`src/rtl/alu_tile_driver.sv`:
```
// alu_tile_driver: sequences one ALU tile operation per command.
// Drives operands, waits a settle time, captures result, keeps CSR state.
module alu_tile_driver #(
  parameter int REG_WIDTH     = 32,
  parameter int CSR_IN_WIDTH  = 16,
  parameter int CSR_OUT_WIDTH = 16,
  parameter int SETTLE_CYCLES = 1
) (
  input  logic                     clk,
  input  logic                     arst_n,
  input  logic                     cmd_valid,
  output logic                     cmd_ready,
  input  logic [3:0]               cmd_op,
  input  logic [7:0]               cmd_a,
  input  logic [7:0]               cmd_b,
  output logic                     rsp_valid,
  input  logic                     rsp_ready,
  output logic [7:0]               rsp_result,
  output logic [3:0]               rsp_flags,
  output logic [3:0]               rsp_op,
  output logic [REG_WIDTH-1:0]     data_reg_a,
  output logic [REG_WIDTH-1:0]     data_reg_b,
  input  logic [REG_WIDTH-1:0]     data_reg_c,
  output logic [CSR_IN_WIDTH-1:0]  csr_in,
  input  logic [CSR_OUT_WIDTH-1:0] csr_out,
  input  logic                     csr_out_we,
  input  logic                     csr_in_re,
  output logic [15:0]              tile_status,
  output logic                     csr_rd_seen,
  output logic [15:0]              op_count,
  output logic [15:0]              err_count
);

  localparam logic [1:0] IDLE = 2'd0;
  localparam logic [1:0] WAIT = 2'd1;
  localparam logic [1:0] RESP = 2'd2;

  localparam logic [3:0] SETTLE_INIT = 4'(SETTLE_CYCLES - 1);

  logic [1:0]  state;
  logic [3:0]  settle_cnt;
  logic [7:0]  seq_id;
  logic        accept;
  logic        capture;
  logic        rsp_done;
  logic        err_hit;
  logic        busy;
  logic [15:0] csr_word;
  logic        unused_tile;

  assign cmd_ready = (state == IDLE);
  assign accept    = cmd_valid && cmd_ready;
  assign capture   = (state == WAIT) && (settle_cnt == 4'd0);
  assign rsp_done  = (state == RESP) && rsp_valid && rsp_ready;
  assign err_hit   = |data_reg_c[31:29];
  assign busy      = (state != IDLE);
  assign csr_word  = {seq_id, 7'd0, busy};
  assign csr_in    = CSR_IN_WIDTH'(csr_word);

  // Middle tile bits carry nothing this driver consumes.
  assign unused_tile = ^data_reg_c[27:8];

  // Main sequencing: accept, settle, respond.
  always_ff @(posedge clk or negedge arst_n) begin
    if (!arst_n) begin
      state <= IDLE;
    end else begin
      case (state)
        IDLE:    if (accept) state <= WAIT;
        WAIT:    if (capture) state <= RESP;
        RESP:    if (rsp_done) state <= IDLE;
        default: state <= IDLE;
      endcase
    end
  end

  // Settle countdown; parks at zero once capture fires.
  always_ff @(posedge clk or negedge arst_n) begin
    if (!arst_n) begin
      settle_cnt <= 4'd0;
    end else if (accept) begin
      settle_cnt <= SETTLE_INIT;
    end else if ((state == WAIT) && (settle_cnt != 4'd0)) begin
      settle_cnt <= settle_cnt - 4'd1;
    end
  end

  // Operand registers only move on accept.
  always_ff @(posedge clk or negedge arst_n) begin
    if (!arst_n) begin
      data_reg_a <= '0;
      data_reg_b <= '0;
    end else if (accept) begin
      data_reg_a <= REG_WIDTH'({cmd_op, 20'd0, cmd_a});
      data_reg_b <= REG_WIDTH'({24'd0, cmd_b});
    end
  end

  // Sequence id tags each accepted command, wrapping at 8 bits.
  always_ff @(posedge clk or negedge arst_n) begin
    if (!arst_n) begin
      seq_id <= 8'd0;
    end else if (accept) begin
      seq_id <= seq_id + 8'd1;
    end
  end

  // Read-seen flag: a read strobe beats a same-edge accept clear.
  always_ff @(posedge clk or negedge arst_n) begin
    if (!arst_n) begin
      csr_rd_seen <= 1'b0;
    end else if (csr_in_re) begin
      csr_rd_seen <= 1'b1;
    end else if (accept) begin
      csr_rd_seen <= 1'b0;
    end
  end

  // Response payload is captured once and held through RESP.
  always_ff @(posedge clk or negedge arst_n) begin
    if (!arst_n) begin
      rsp_valid  <= 1'b0;
      rsp_result <= 8'd0;
      rsp_flags  <= 4'd0;
      rsp_op     <= 4'd0;
    end else if (capture) begin
      rsp_valid  <= 1'b1;
      rsp_result <= data_reg_c[7:0];
      rsp_flags  <= data_reg_c[31:28];
      rsp_op     <= data_reg_a[31:28];
    end else if (rsp_done) begin
      rsp_valid  <= 1'b0;
    end
  end

  // Completion and error statistics; errors saturate.
  always_ff @(posedge clk or negedge arst_n) begin
    if (!arst_n) begin
      op_count  <= 16'd0;
      err_count <= 16'd0;
    end else if (capture) begin
      op_count <= op_count + 16'd1;
      if (err_hit && (err_count != 16'hFFFF)) begin
        err_count <= err_count + 16'd1;
      end
    end
  end

  // Tile status mirror, written whenever the tile strobes it.
  always_ff @(posedge clk or negedge arst_n) begin
    if (!arst_n) begin
      tile_status <= 16'd0;
    end else if (csr_out_we) begin
      tile_status <= 16'(csr_out);
    end
  end

endmodule

```
`config.mk`:
```
export PLATFORM = asap7
export DESIGN_NAME = alu_tile_driver
export DESIGN_NICKNAME = d
export VERILOG_FILES = /design/src/rtl/alu_tile_driver.sv
export SDC_FILE = /design/constraint.sdc
export NUM_CORES = 1
export LEC_CHECK = 0
export ABC_AREA = 1
export ABC_CLOCK_PERIOD_IN_PS = 180
export BUFFER_PORTS_ARGS = -buffer_cell BUFx3_ASAP7_75t_R
export CORE_UTILIZATION = 48
export CORNER = BC
export CTS_BUF_LIST = BUFx4_ASAP7_75t_R BUFx8_ASAP7_75t_R
export DETAILED_ROUTE_END_ITERATION = 8
export HOLD_SLACK_MARGIN = 6.0
export PLACE_DENSITY = 0.88
export SETUP_SLACK_MARGIN = 2.0
export SLEW_MARGIN = 10
export SYNTH_ARGS = -nofsm -noshare
export SYNTH_HDL_FRONTEND = slang
export SYNTH_SLANG_ARGS = --single-unit
```
`constraint.sdc`:
```
# times in ps, capacitances in fF
create_clock -name clk -period 180 [get_ports clk]
set_input_delay 18 -clock clk [delete_from_list [all_inputs] [get_ports clk]]
set_output_delay 18 -clock clk [all_outputs]
set_load 5 [all_outputs]
```
==> results of run 1 <==
-- layout by cell type (no fill, tap or decap), types with 14 or more instances in the layout --
master | netlist | routed
TIELOx1 | 1 | 51
TIEHIx1 | 1 | 100
INVx1 | 111 | 109
NOR2x1 | 88 | 86
BUFx3 | 2 | 196
AO21x1 | 64 | 64
OAI21x1 | 34 | 34
XOR2x2 | 28 | 28
BUFx6f | 2 | 14
BUFx2 | 64 | 154
NAND2x1 | 40 | 37
DFFASRHQNx1 | 100 | 100
-- worst min-delay path, delay by kind of cell --
kind,cells,cell delay (ps)
compound gates,1,13
buf+inv,4,46
-- final cells by class --
cell class / instances / area share [%]
inverters: 114 / 4.32
repair buffers: 365 / 26.2
clock buffers: 10 / 0.872
multi-input cells: 307 / 27.9
tie cells: 151 / 5.65
flip-flops and latches: 100 / 32.4
clock inverters: 5 / 0.299
well taps: 94 / 2.34
-- routing by layer --
layer  track usage [%]  part of all wire (%)
M6                   0                     0
M4                3.14                   8.3
M3                22.3                    52
M2                20.3                    32
M7                   0                     0
M5                4.82                   7.1
-- flip-flops by register name (all words and copies together), names as in the netlist --
| signal | cells |
|---|---|
| state | 2 |
| seq_id | 8 |
| rsp_valid | 1 |
| data_reg_a | 12 |
| rsp_flags | 4 |
| rsp_op | 4 |
| err_count | 16 |
| tile_status | 16 |
| csr_rd_seen | 1 |
| data_reg_b | 8 |
| rsp_result | 8 |
| settle_cnt | 4 |
| op_count | 16 |
-- path summary, 6_finish.rpt --
path,to,slack (ps),startpoint
max,op_count[9],-4,settle_cnt[1]
min,tile_status[9],12,csr_out[9]
max reg2reg,op_count[9],-4,settle_cnt[1]
min reg2reg,rsp_flags[2],49,rsp_flags[2]
max in group asynchronous,seq_id[0],112,arst_n
min in group asynchronous,rsp_flags[3],14,arst_n
-- cell usage after synthesis --
| master | instances | area share [%] |
|---|---|---|
| INVx1 | 111 | 6.0 |
| DFFASRHQNx1 | 100 | 47 |
| NOR2x1 | 88 | 9.6 |
| AO21x1 | 64 | 7.0 |
| BUFx2 | 64 | 5.8 |
| NAND2x1 | 40 | 4.3 |
| OAI21x1 | 34 | 4.9 |
| XOR2x2 | 28 | 5.6 |
| NAND3x1 | 12 | 2.4 |
| AND2x2 | 8 | 0.87 |
| AND3x1 | 7 | 0.76 |
| AOI21x1 | 7 | 1.0 |
| NOR3x1 | 6 | 1.2 |
| NAND2x2 | 5 | 0.91 |
| NOR2x2 | 5 | 0.91 |
| INVx2 | 3 | 0.22 |
| BUFx3 | 2 | 0.22 |
| BUFx6f | 2 | 0.36 |
| AOI22x1 | 1 | 0.18 |
| NAND3x2 | 1 | 0.36 |
| TIEHIx1 | 1 | 0.054 |
| TIELOx1 | 1 | 0.054 |
| XNOR2x2 | 1 | 0.20 |
-- power groups by stage --
stage          Combinational, mW  Clock (mW)  Sequential (mW)
2_1_floorplan               1.35           0             1.24
3_3_place_gp                1.95           0             1.24
3_5_place_dp                1.97           0             1.24
4_1_cts                     2.10       0.430             1.22
5_1_grt                     2.24       0.454             1.24
6_report                    2.16       0.427             1.23
-- through the flow --
stage	utilization [%]	setup slack (ps)	area, um2
detailed placement	62.6	0.100	103
global placement	62.6	1.62	103
global route	71.4	-8.05	117
floorplan	-	-15.4	87.3
CTS	70.7	-3.79	116
finish	71.4	-4.37	117
-- kinds of logic (layout without fill, tap and decap cells) --
group | Yosys count | count (layout) | share of synthesized area [%]
AOI/OAI and AO/OA | 106 | 106 | 13.1
xor gates and xnor gates | 29 | 29 | 5.78
buffers and inverters | 182 | 494 | 12.6
DFF | 100 | 100 | 47.1
other | 2 | 151 | 0.109
and+or+nand+nor | 172 | 172 | 21.3
-- repair_timing --
item | 4_1_cts | 5_1_grt
resized for setup | 8 | 7
hold buffers | 153 | 1
endpoints found under the setup margin | 18 | 51
hold endpoints to repair | 86 | 2
gates cloned | 1 | 1
pin swaps | 8 | 7
setup buffers | 4 | 9
==> flow_summary.yaml, run 1 <==
synth:
  postSynthCellCount: 591
  ys_ff_latch: 100
  ys_types: 23
  synth_area_per_cell_um2: 0.136
  yosys_warnings: 1
  synth_area_um2: 80.5
  seq_area_frac_synth_pct: 47.1
place:
  place_hpwl_mm: 1.29
  placed_cells_incl_taps: 962
  place_congestion: 0.573
  port_buffers: 149
detailed_routing:
  finalWirelength_mm: 1.89
  ant_nets: 0
  dr_wl_m3_um: 989
  drtPass1Iterations: 3
  drc_errors: 0
  m2Wirelength_um: 608
  num_vias: 6444
  drt_iter0_drc: 106
  via_per_inst: 5.62
  wl_m4_um: 156
  wire_per_inst_um: 1.65
timing:
  fin_tns_setup_ps: -21.6
  fin_crit_sh_pct: 102
  finalHoldViolCount: 0
  worst_slew_pin_slew_ps: 126
  slew_headroom_pct: 60.7
  timing.final.crit_period_ps: 184
  skew_ps: 4.16
  setup_ws_ps: -4.37
  fmax_ghz: 5.42
  rsz0062_at_grt: "yes"
  finalSetupViolations: 12
  slew_viol_final: 0
  worst_hold_slack_ps: 12.2
floorplan:
  boundaryPins: 221
  die_x_um: 14.9
  num_rows: 47
  start_util_pct: 49.1
  die_h_um: 14.9
  core_um2: 164
  die-area_um2: 223
finish:
  multi_input_area_um2: 32.7
  register_area_um2: 37.9
  fill_cells: 752
  antenna_cells: 0
  drive_gt1_share_pct: 41.7
  fin_nets: 1122
  syn_to_final_growth_pct: 45.4
  final_cells: 1146
worst_setup_path:
  worst_ep_required_time_ps: 217
  max_stage_delay_ps: 51
  crit_buf_inv: 1
  crit_path_max_fanout: 5
  arrival_ps: 221
  crit_path_end_kind: "flip-flop"
  worstSetupPathDepth: 7
  critPathKind: "flip-flop to flip-flop"
  cpMaxStageDelayCell: "DFFASRHQNx1"
  cp_cell_sequence: "NAND2x2 > NOR2x2 > NAND2x2 > NOR2x2 > BUFx3 > NAND3x1 > XOR2x2"
  critical_path.top_delay_family: "simple AND/OR/NAND/NOR gates"
  crit_path_start_kind: "flip-flop"
  worstRegToRegCells: 7
power_and_ir_drop:
  p_sw_share_pct: 43.6
  clkPwrFrac_pct: 11.2
  power_mw: 3.82
  seq_power_share_pct: 32.1
  p_int_mw: 2.15
  p_per_area_mw_per_mm2: 32600
  power.leakage_nw: 60.8
  comb_power_share_pct: 56.7
  switchingPower_mw: 1.66
  irDropWorstVdd_v: 0.00963
clocking:
  insertion_delay_ps: 50
  clockRootBuffer: "BUFx4"
  clock_sinks: 100
  cts_made_buffers: 9
  cts_max_level: 3
  cts.clk_slew.worst_paths_ps: 23
  cts_buffer_depth: 2
  cts_tree: "done"
run:
  drv_cap: 0
global_routing:
  grt_pass1_vias: 6425
  grt_max_degree: 35
  grt_pass1_wl_mm: 3.00
  grt_overflow: 0
  grt_usage_pct: 10.4
outcome:
  violations: "negative setup slack"
  outcome: "complete, but fails checks"
hold_path:
  hold_class: "input port to flip-flop"
  holdPathStages: 5
Power figures use the tool's default switching activity.
==> run 2, diff against run 1 <==
--- a/config.mk
+++ b/config.mk
@@ -8,12 +8,12 @@
 export ABC_AREA = 1
 export ABC_CLOCK_PERIOD_IN_PS = 180
 export BUFFER_PORTS_ARGS = -buffer_cell BUFx3_ASAP7_75t_R
-export CORE_UTILIZATION = 48
+export CORE_UTILIZATION = 38
 export CORNER = BC
 export CTS_BUF_LIST = BUFx4_ASAP7_75t_R BUFx8_ASAP7_75t_R
 export DETAILED_ROUTE_END_ITERATION = 8
 export HOLD_SLACK_MARGIN = 6.0
-export PLACE_DENSITY = 0.88
+export PLACE_DENSITY = 0.76
 export SETUP_SLACK_MARGIN = 2.0
 export SLEW_MARGIN = 10
 export SYNTH_ARGS = -nofsm -noshare
==> run 2 against run 1 <==
The run still ends with negative setup slack unresolved. Die area increased by 23%. Power grew 6.4%. Sequential share of layout area down 1.1 points. First-iteration DRC count rose by 1.9%. Clock skew barely moved. Register-to-register slack worse by 2 ps. Critical path type unchanged. Combinational power is 8% higher. Maximum frequency is 0.98% lower. Sequential power barely moved. Sequential cell count unchanged. Count of clock-buffer cells in the layout shrank 1. Cell count increased by 2.0%.
==> flow_summary.yaml, run 2 (synthesized netlist as in run 1, its figures left out) <==
outcome:
  outcome: "complete, but fails checks"
  violations: "negative setup slack"
finish:
  final_common_cell: "BUFx3"
  fill_cells: 1025
  fin_util_pct: 58.3
  final_cells: 1169
  fin_nets: 1132
  layout_common_cells: "192 x BUFx3, 155 x BUFx2, 109 x INVx1"
  drive_gt1_share_pct: 43.5
  reg.largest.list: "err_count: 16 flops, op_count: 16 flops, tile_status: 16 flops"
  syn_to_final_growth_pct: 50.7
  antenna_cells: 0
global_routing:
  grt_pass1_wl_mm: 2.96
  grt_pass1_vias: 6171
  grt_overflow: 0
  grt_max_degree: 33
  grt_usage_pct: 8.26
timing:
  finalHoldViolCount: 0
  slew_headroom_pct: 65.6
  finalSetupViolations: 29
  skew_ps: 4.12
  slew_viol_final: 0
  setup_ws_ps: -6.20
  worst_slew_pin_slew_ps: 110
  timing.final.crit_period_ps: 186
  rsz0062_at_grt: "yes"
  fin_crit_sh_pct: 103
  fmax_ghz: 5.37
detailed_routing:
  via_per_inst: 5.62
  drc_errors: 0
  drt_iter0_drc: 108
  finalWirelength_mm: 1.99
  drtPass1Iterations: 4
  ant_nets: 0
  num_vias: 6568
  wire_per_inst_um: 1.70
floorplan:
  boundaryPins: 221
  num_rows: 53
  core_um2: 208
  die_x_um: 16.6
  die_h_um: 16.6
  die-area_um2: 274
  start_util_pct: 38.7
clocking:
  clock_sinks: 100
  clockRootBuffer: "BUFx4"
  cts_max_level: 3
  cts_tree: "done"
  cts_made_buffers: 9
  insertion_delay_ps: 51
  cts.clk_slew.worst_paths_ps: 25
  cts_buffer_depth: 2
worst_setup_path:
  crit_path_start_kind: "flip-flop"
  worstRegToRegCells: 8
  worst_ep_required_time_ps: 218
  crit_path_end_kind: "flip-flop"
  crit_path_max_fanout: 6
  arrival_ps: 224
  r2r_setup_slack_ps: -6
  critPathKind: "flip-flop to flip-flop"
hold_path:
  holdPathStages: 5
  hold_class: "input port to flip-flop"
place:
  port_buffers: 149
  place_congestion: 0.555
  placed_cells_incl_taps: 977
  place_hpwl_mm: 1.30
  pre_cts_ws_ps: -4.80
power_and_ir_drop:
  p_per_area_mw_per_mm2: 33500
  power_mw: 4.06
  irDropWorstVdd_v: 0.00922
  power.leakage_nw: 64.3
run:
  drv_cap: 0
[run 2: worst max-delay path, cell delays in order, from the launching register on]
cell and delay (ps):
DFFASRHQNx1 52, NAND2x2 17, NOR2x2 15, NAND2x2 14, NOR2x2 17, BUFx6f 20, BUFx6f 15, NOR2x1 9
AO21x1 13
[run 2: layer usage]
metal	wire (um)	track usage [%]
M2	672	16.7
M3	1010	17.1
M4	178	3.12
M5	125	3.45
M6	0	0
M7	0	0
[run 2: final timing paths]
kind / from / to
max: settle_cnt[0] / rsp_result[4]
min: csr_in_re / csr_rd_seen
max reg2reg: settle_cnt[0] / rsp_result[4]
min in group asynchronous: arst_n / data_reg_b[1]
max in group asynchronous: arst_n / data_reg_a[5]
min reg2reg: err_count[15] / err_count[15]
[run 2: power by group]
group,switching [mW],internal [mW]
Sequential,0.202,1.03
Combinational,1.24,1.10
Clock,0.331,0.154
[run 2: timing repair]
item                       in CTS  in global routing
hold buffers                  155                  0
cloned                          0                  9
gates resized for setup         6                 51
hold endpoints to repair       81                  0
setup buffers                   2                 10
pin swaps                       5                  9
setup endpoints to repair      37                 56
[run 2: area by class of cell]
| type | instances | area, um2 | area share, % |
|---|---|---|---|
| well taps | 106 | 3.09 | 2.55 |
| multi-input cells | 307 | 33.6 | 27.7 |
| clock buffers | 9 | 0.919 | 0.757 |
| repair buffers | 375 | 32.8 | 27.0 |
| clock inverters | 7 | 1.34 | 1.11 |
| flip-flops and latches | 100 | 37.9 | 31.3 |
| inverters | 114 | 5.07 | 4.18 |
| tie cells | 151 | 6.60 | 5.45 |
[run 2: per-stage QoR]
stage	TNS, ps	hold WS [ps]	cell area, um2
after floorplan	-210	1.10	87.3
after global placement	-6.79	28.5	103
after detailed placement	-58.1	28.6	103
after CTS	-93.3	8.62	117
after global routing	-270	7.40	121
final	-96.2	10.2	121
==> run 3, diff against run 2 <==
--- a/config.mk
+++ b/config.mk
@@ -10,7 +10,7 @@
 export BUFFER_PORTS_ARGS = -buffer_cell BUFx3_ASAP7_75t_R
 export CORE_UTILIZATION = 38
 export CORNER = BC
-export CTS_BUF_LIST = BUFx4_ASAP7_75t_R BUFx8_ASAP7_75t_R
+export CTS_BUF_LIST = BUFx2_ASAP7_75t_R
 export DETAILED_ROUTE_END_ITERATION = 8
 export HOLD_SLACK_MARGIN = 6.0
 export PLACE_DENSITY = 0.76
==> run 3 against run 2 <==
The run still ends with negative setup slack unresolved. Power decreased by 1.3%. Clock power fell by 11%. Via count up 3.5%. Setup slack got worse by 3.5 ps.
==> flow_summary.yaml, run 3 (synthesized netlist as in run 1, its figures left out) <==
power_and_ir_drop:
  power.leakage_nw: 65.6
  irDropWorstVdd_v: 0.00874
  p_per_area_mw_per_mm2: 32400
  power_mw: 4.01
worst_setup_path:
  cpMaxStageDelayCell: "DFFASRHQNx1"
  crit_path_end_kind: "flip-flop"
  crit_buf_inv: 2
  r2r_setup_slack_ps: -10
  cp_cell_sequence: "NAND2x2 > NOR2x2 > NAND2x2 > NOR2x2 > BUFx6f > BUFx6f > NOR2x1 > AO21x1"
  max_stage_delay_ps: 55
  critPathKind: "flip-flop to flip-flop"
  crit_path_max_fanout: 6
  arrival_ps: 229
  worst_ep_required_time_ps: 219
  worstRegToRegCells: 8
  worstReg2RegStart: "settle_cnt[0]"
  critical_path.top_delay_family: "simple AND/OR/NAND/NOR gates"
  r2r_end: "rsp_result[7]"
  crit_path_start_kind: "flip-flop"
timing:
  rsz0062_at_grt: "yes"
  finalHoldViolCount: 0
  finalSetupViolations: 42
  fin_tns_setup_ps: -212
  timing.final.crit_period_ps: 190
  setup_ws_ps: -9.71
  fmax_ghz: 5.27
  worst_hold_slack_ps: 10.5
  worst_slew_pin_slew_ps: 108
  skew_ps: 6.11
  fin_crit_sh_pct: 105
  slew_headroom_pct: 66.2
  slew_viol_final: 0
finish:
  final_cells: 1215
  final_common_cell: "BUFx2"
  layout_common_cells: "203 x BUFx2, 202 x BUFx3, 103 x INVx1"
  syn_to_final_growth_pct: 53.6
  final_area_um2: 124
  fin_util_pct: 59.5
  antenna_cells: 0
  fin_nets: 1178
  reg.largest.list: "err_count: 16 flops, op_count: 16 flops, tile_status: 16 flops"
  drive_gt1_share_pct: 45.6
floorplan:
  core_um2: 208
  num_rows: 53
  die-area_um2: 274
  boundaryPins: 221
  start_util_pct: 38.7
  die_h_um: 16.6
  die_x_um: 16.6
clocking:
  cts_buffer_depth: 2
  cts_max_level: 3
  cts.clk_slew.worst_paths_ps: 41
  clockRootBuffer: "BUFx2"
  cts_tree: "done"
  clock_sinks: 100
  cts_made_buffers: 9
  insertion_delay_ps: 54
place:
  port_buffers: 149
  placed_cells_incl_taps: 977
  pre_cts_ws_ps: -4.80
  placed_area_um2: 103
  place_hpwl_mm: 1.30
  place_congestion: 0.555
detailed_routing:
  drt_iter0_drc: 134
  num_vias: 6797
  drtPass1Iterations: 4
  wire_per_inst_um: 1.68
  finalWirelength_mm: 2.04
  via_per_inst: 5.59
  drc_errors: 0
  ant_nets: 0
global_routing:
  grt_max_degree: 33
  grt_pass1_wl_mm: 3.09
  grt_overflow: 0
  grt_pass1_vias: 6433
  grt_usage_pct: 8.60
outcome:
  violations: "negative setup slack"
  outcome: "complete, but fails checks"
run:
  drv_cap: 0
hold_path:
  hold_class: "input port to asynchronous set/reset pin"
[run 3: cell types whose count changed in the layout (fill, tap and decap cells not counted), sizes merged]
cell	previous run	this run
BUF	384	430
[run 3: how the worst max path moves through the flow]
stage | slack (ps) | depth (start not counted) | to | start
floorplan | -15 | 8 | err_count[6] | settle_cnt[0]
global placement | -2 | 7 | op_count[9] | settle_cnt[1]
detailed placement | -5 | 7 | rsp_result[2] | settle_cnt[1]
CTS | -9 | 8 | err_count[11] | settle_cnt[0]
global route | -15 | 8 | err_count[7] | settle_cnt[0]
finish | -10 | 8 | rsp_result[7] | settle_cnt[0]
[run 3: repair_timing]
| item | CTS | global route |
|---|---|---|
| endpoints found under the setup margin | 41 | 72 |
| gates resized for setup | 11 | 35 |
| setup buffers | 3 | 21 |
| endpoints found under the hold margin | 105 | 8 |
| hold buffers | 186 | 8 |
| pin swaps | 9 | 14 |
| cloned | 0 | 5 |
[run 3: layer usage]
layer / track usage (%) / up-vias / wire (um)
M1: - / 2598 / -
M2: 17.0 / 3607 / 675
M3: 18.9 / 443 / 1080
M4: 2.56 / 149 / 176
M5: 3.28 / 0 / 107
M6: 0 / 0 / 0
M7: 0 / - / 0
[run 3: power by group]
part	internal, mW	total, mW	switching [mW]
Clock	0.105	0.433	0.327
Sequential	1.03	1.23	0.199
Combinational	1.10	2.34	1.25
[run 3: worst min-delay path: cells and delay by family]
kind / cells / cell delay [ps]
buffers and inverters: 5 / 73
[run 3: final cells by class]
cell class / count / area (um2)
Fill cell: 993 / 84.2
Sequential cell: 100 / 37.9
Timing Repair Buffer: 421 / 35.8
Multi-Input combinational cell: 307 / 33.1
Tie cell: 151 / 6.60
Inverter: 114 / 5.16
Tap cell: 106 / 3.09
Clock inverter: 7 / 1.34
Clock buffer: 9 / 0.656
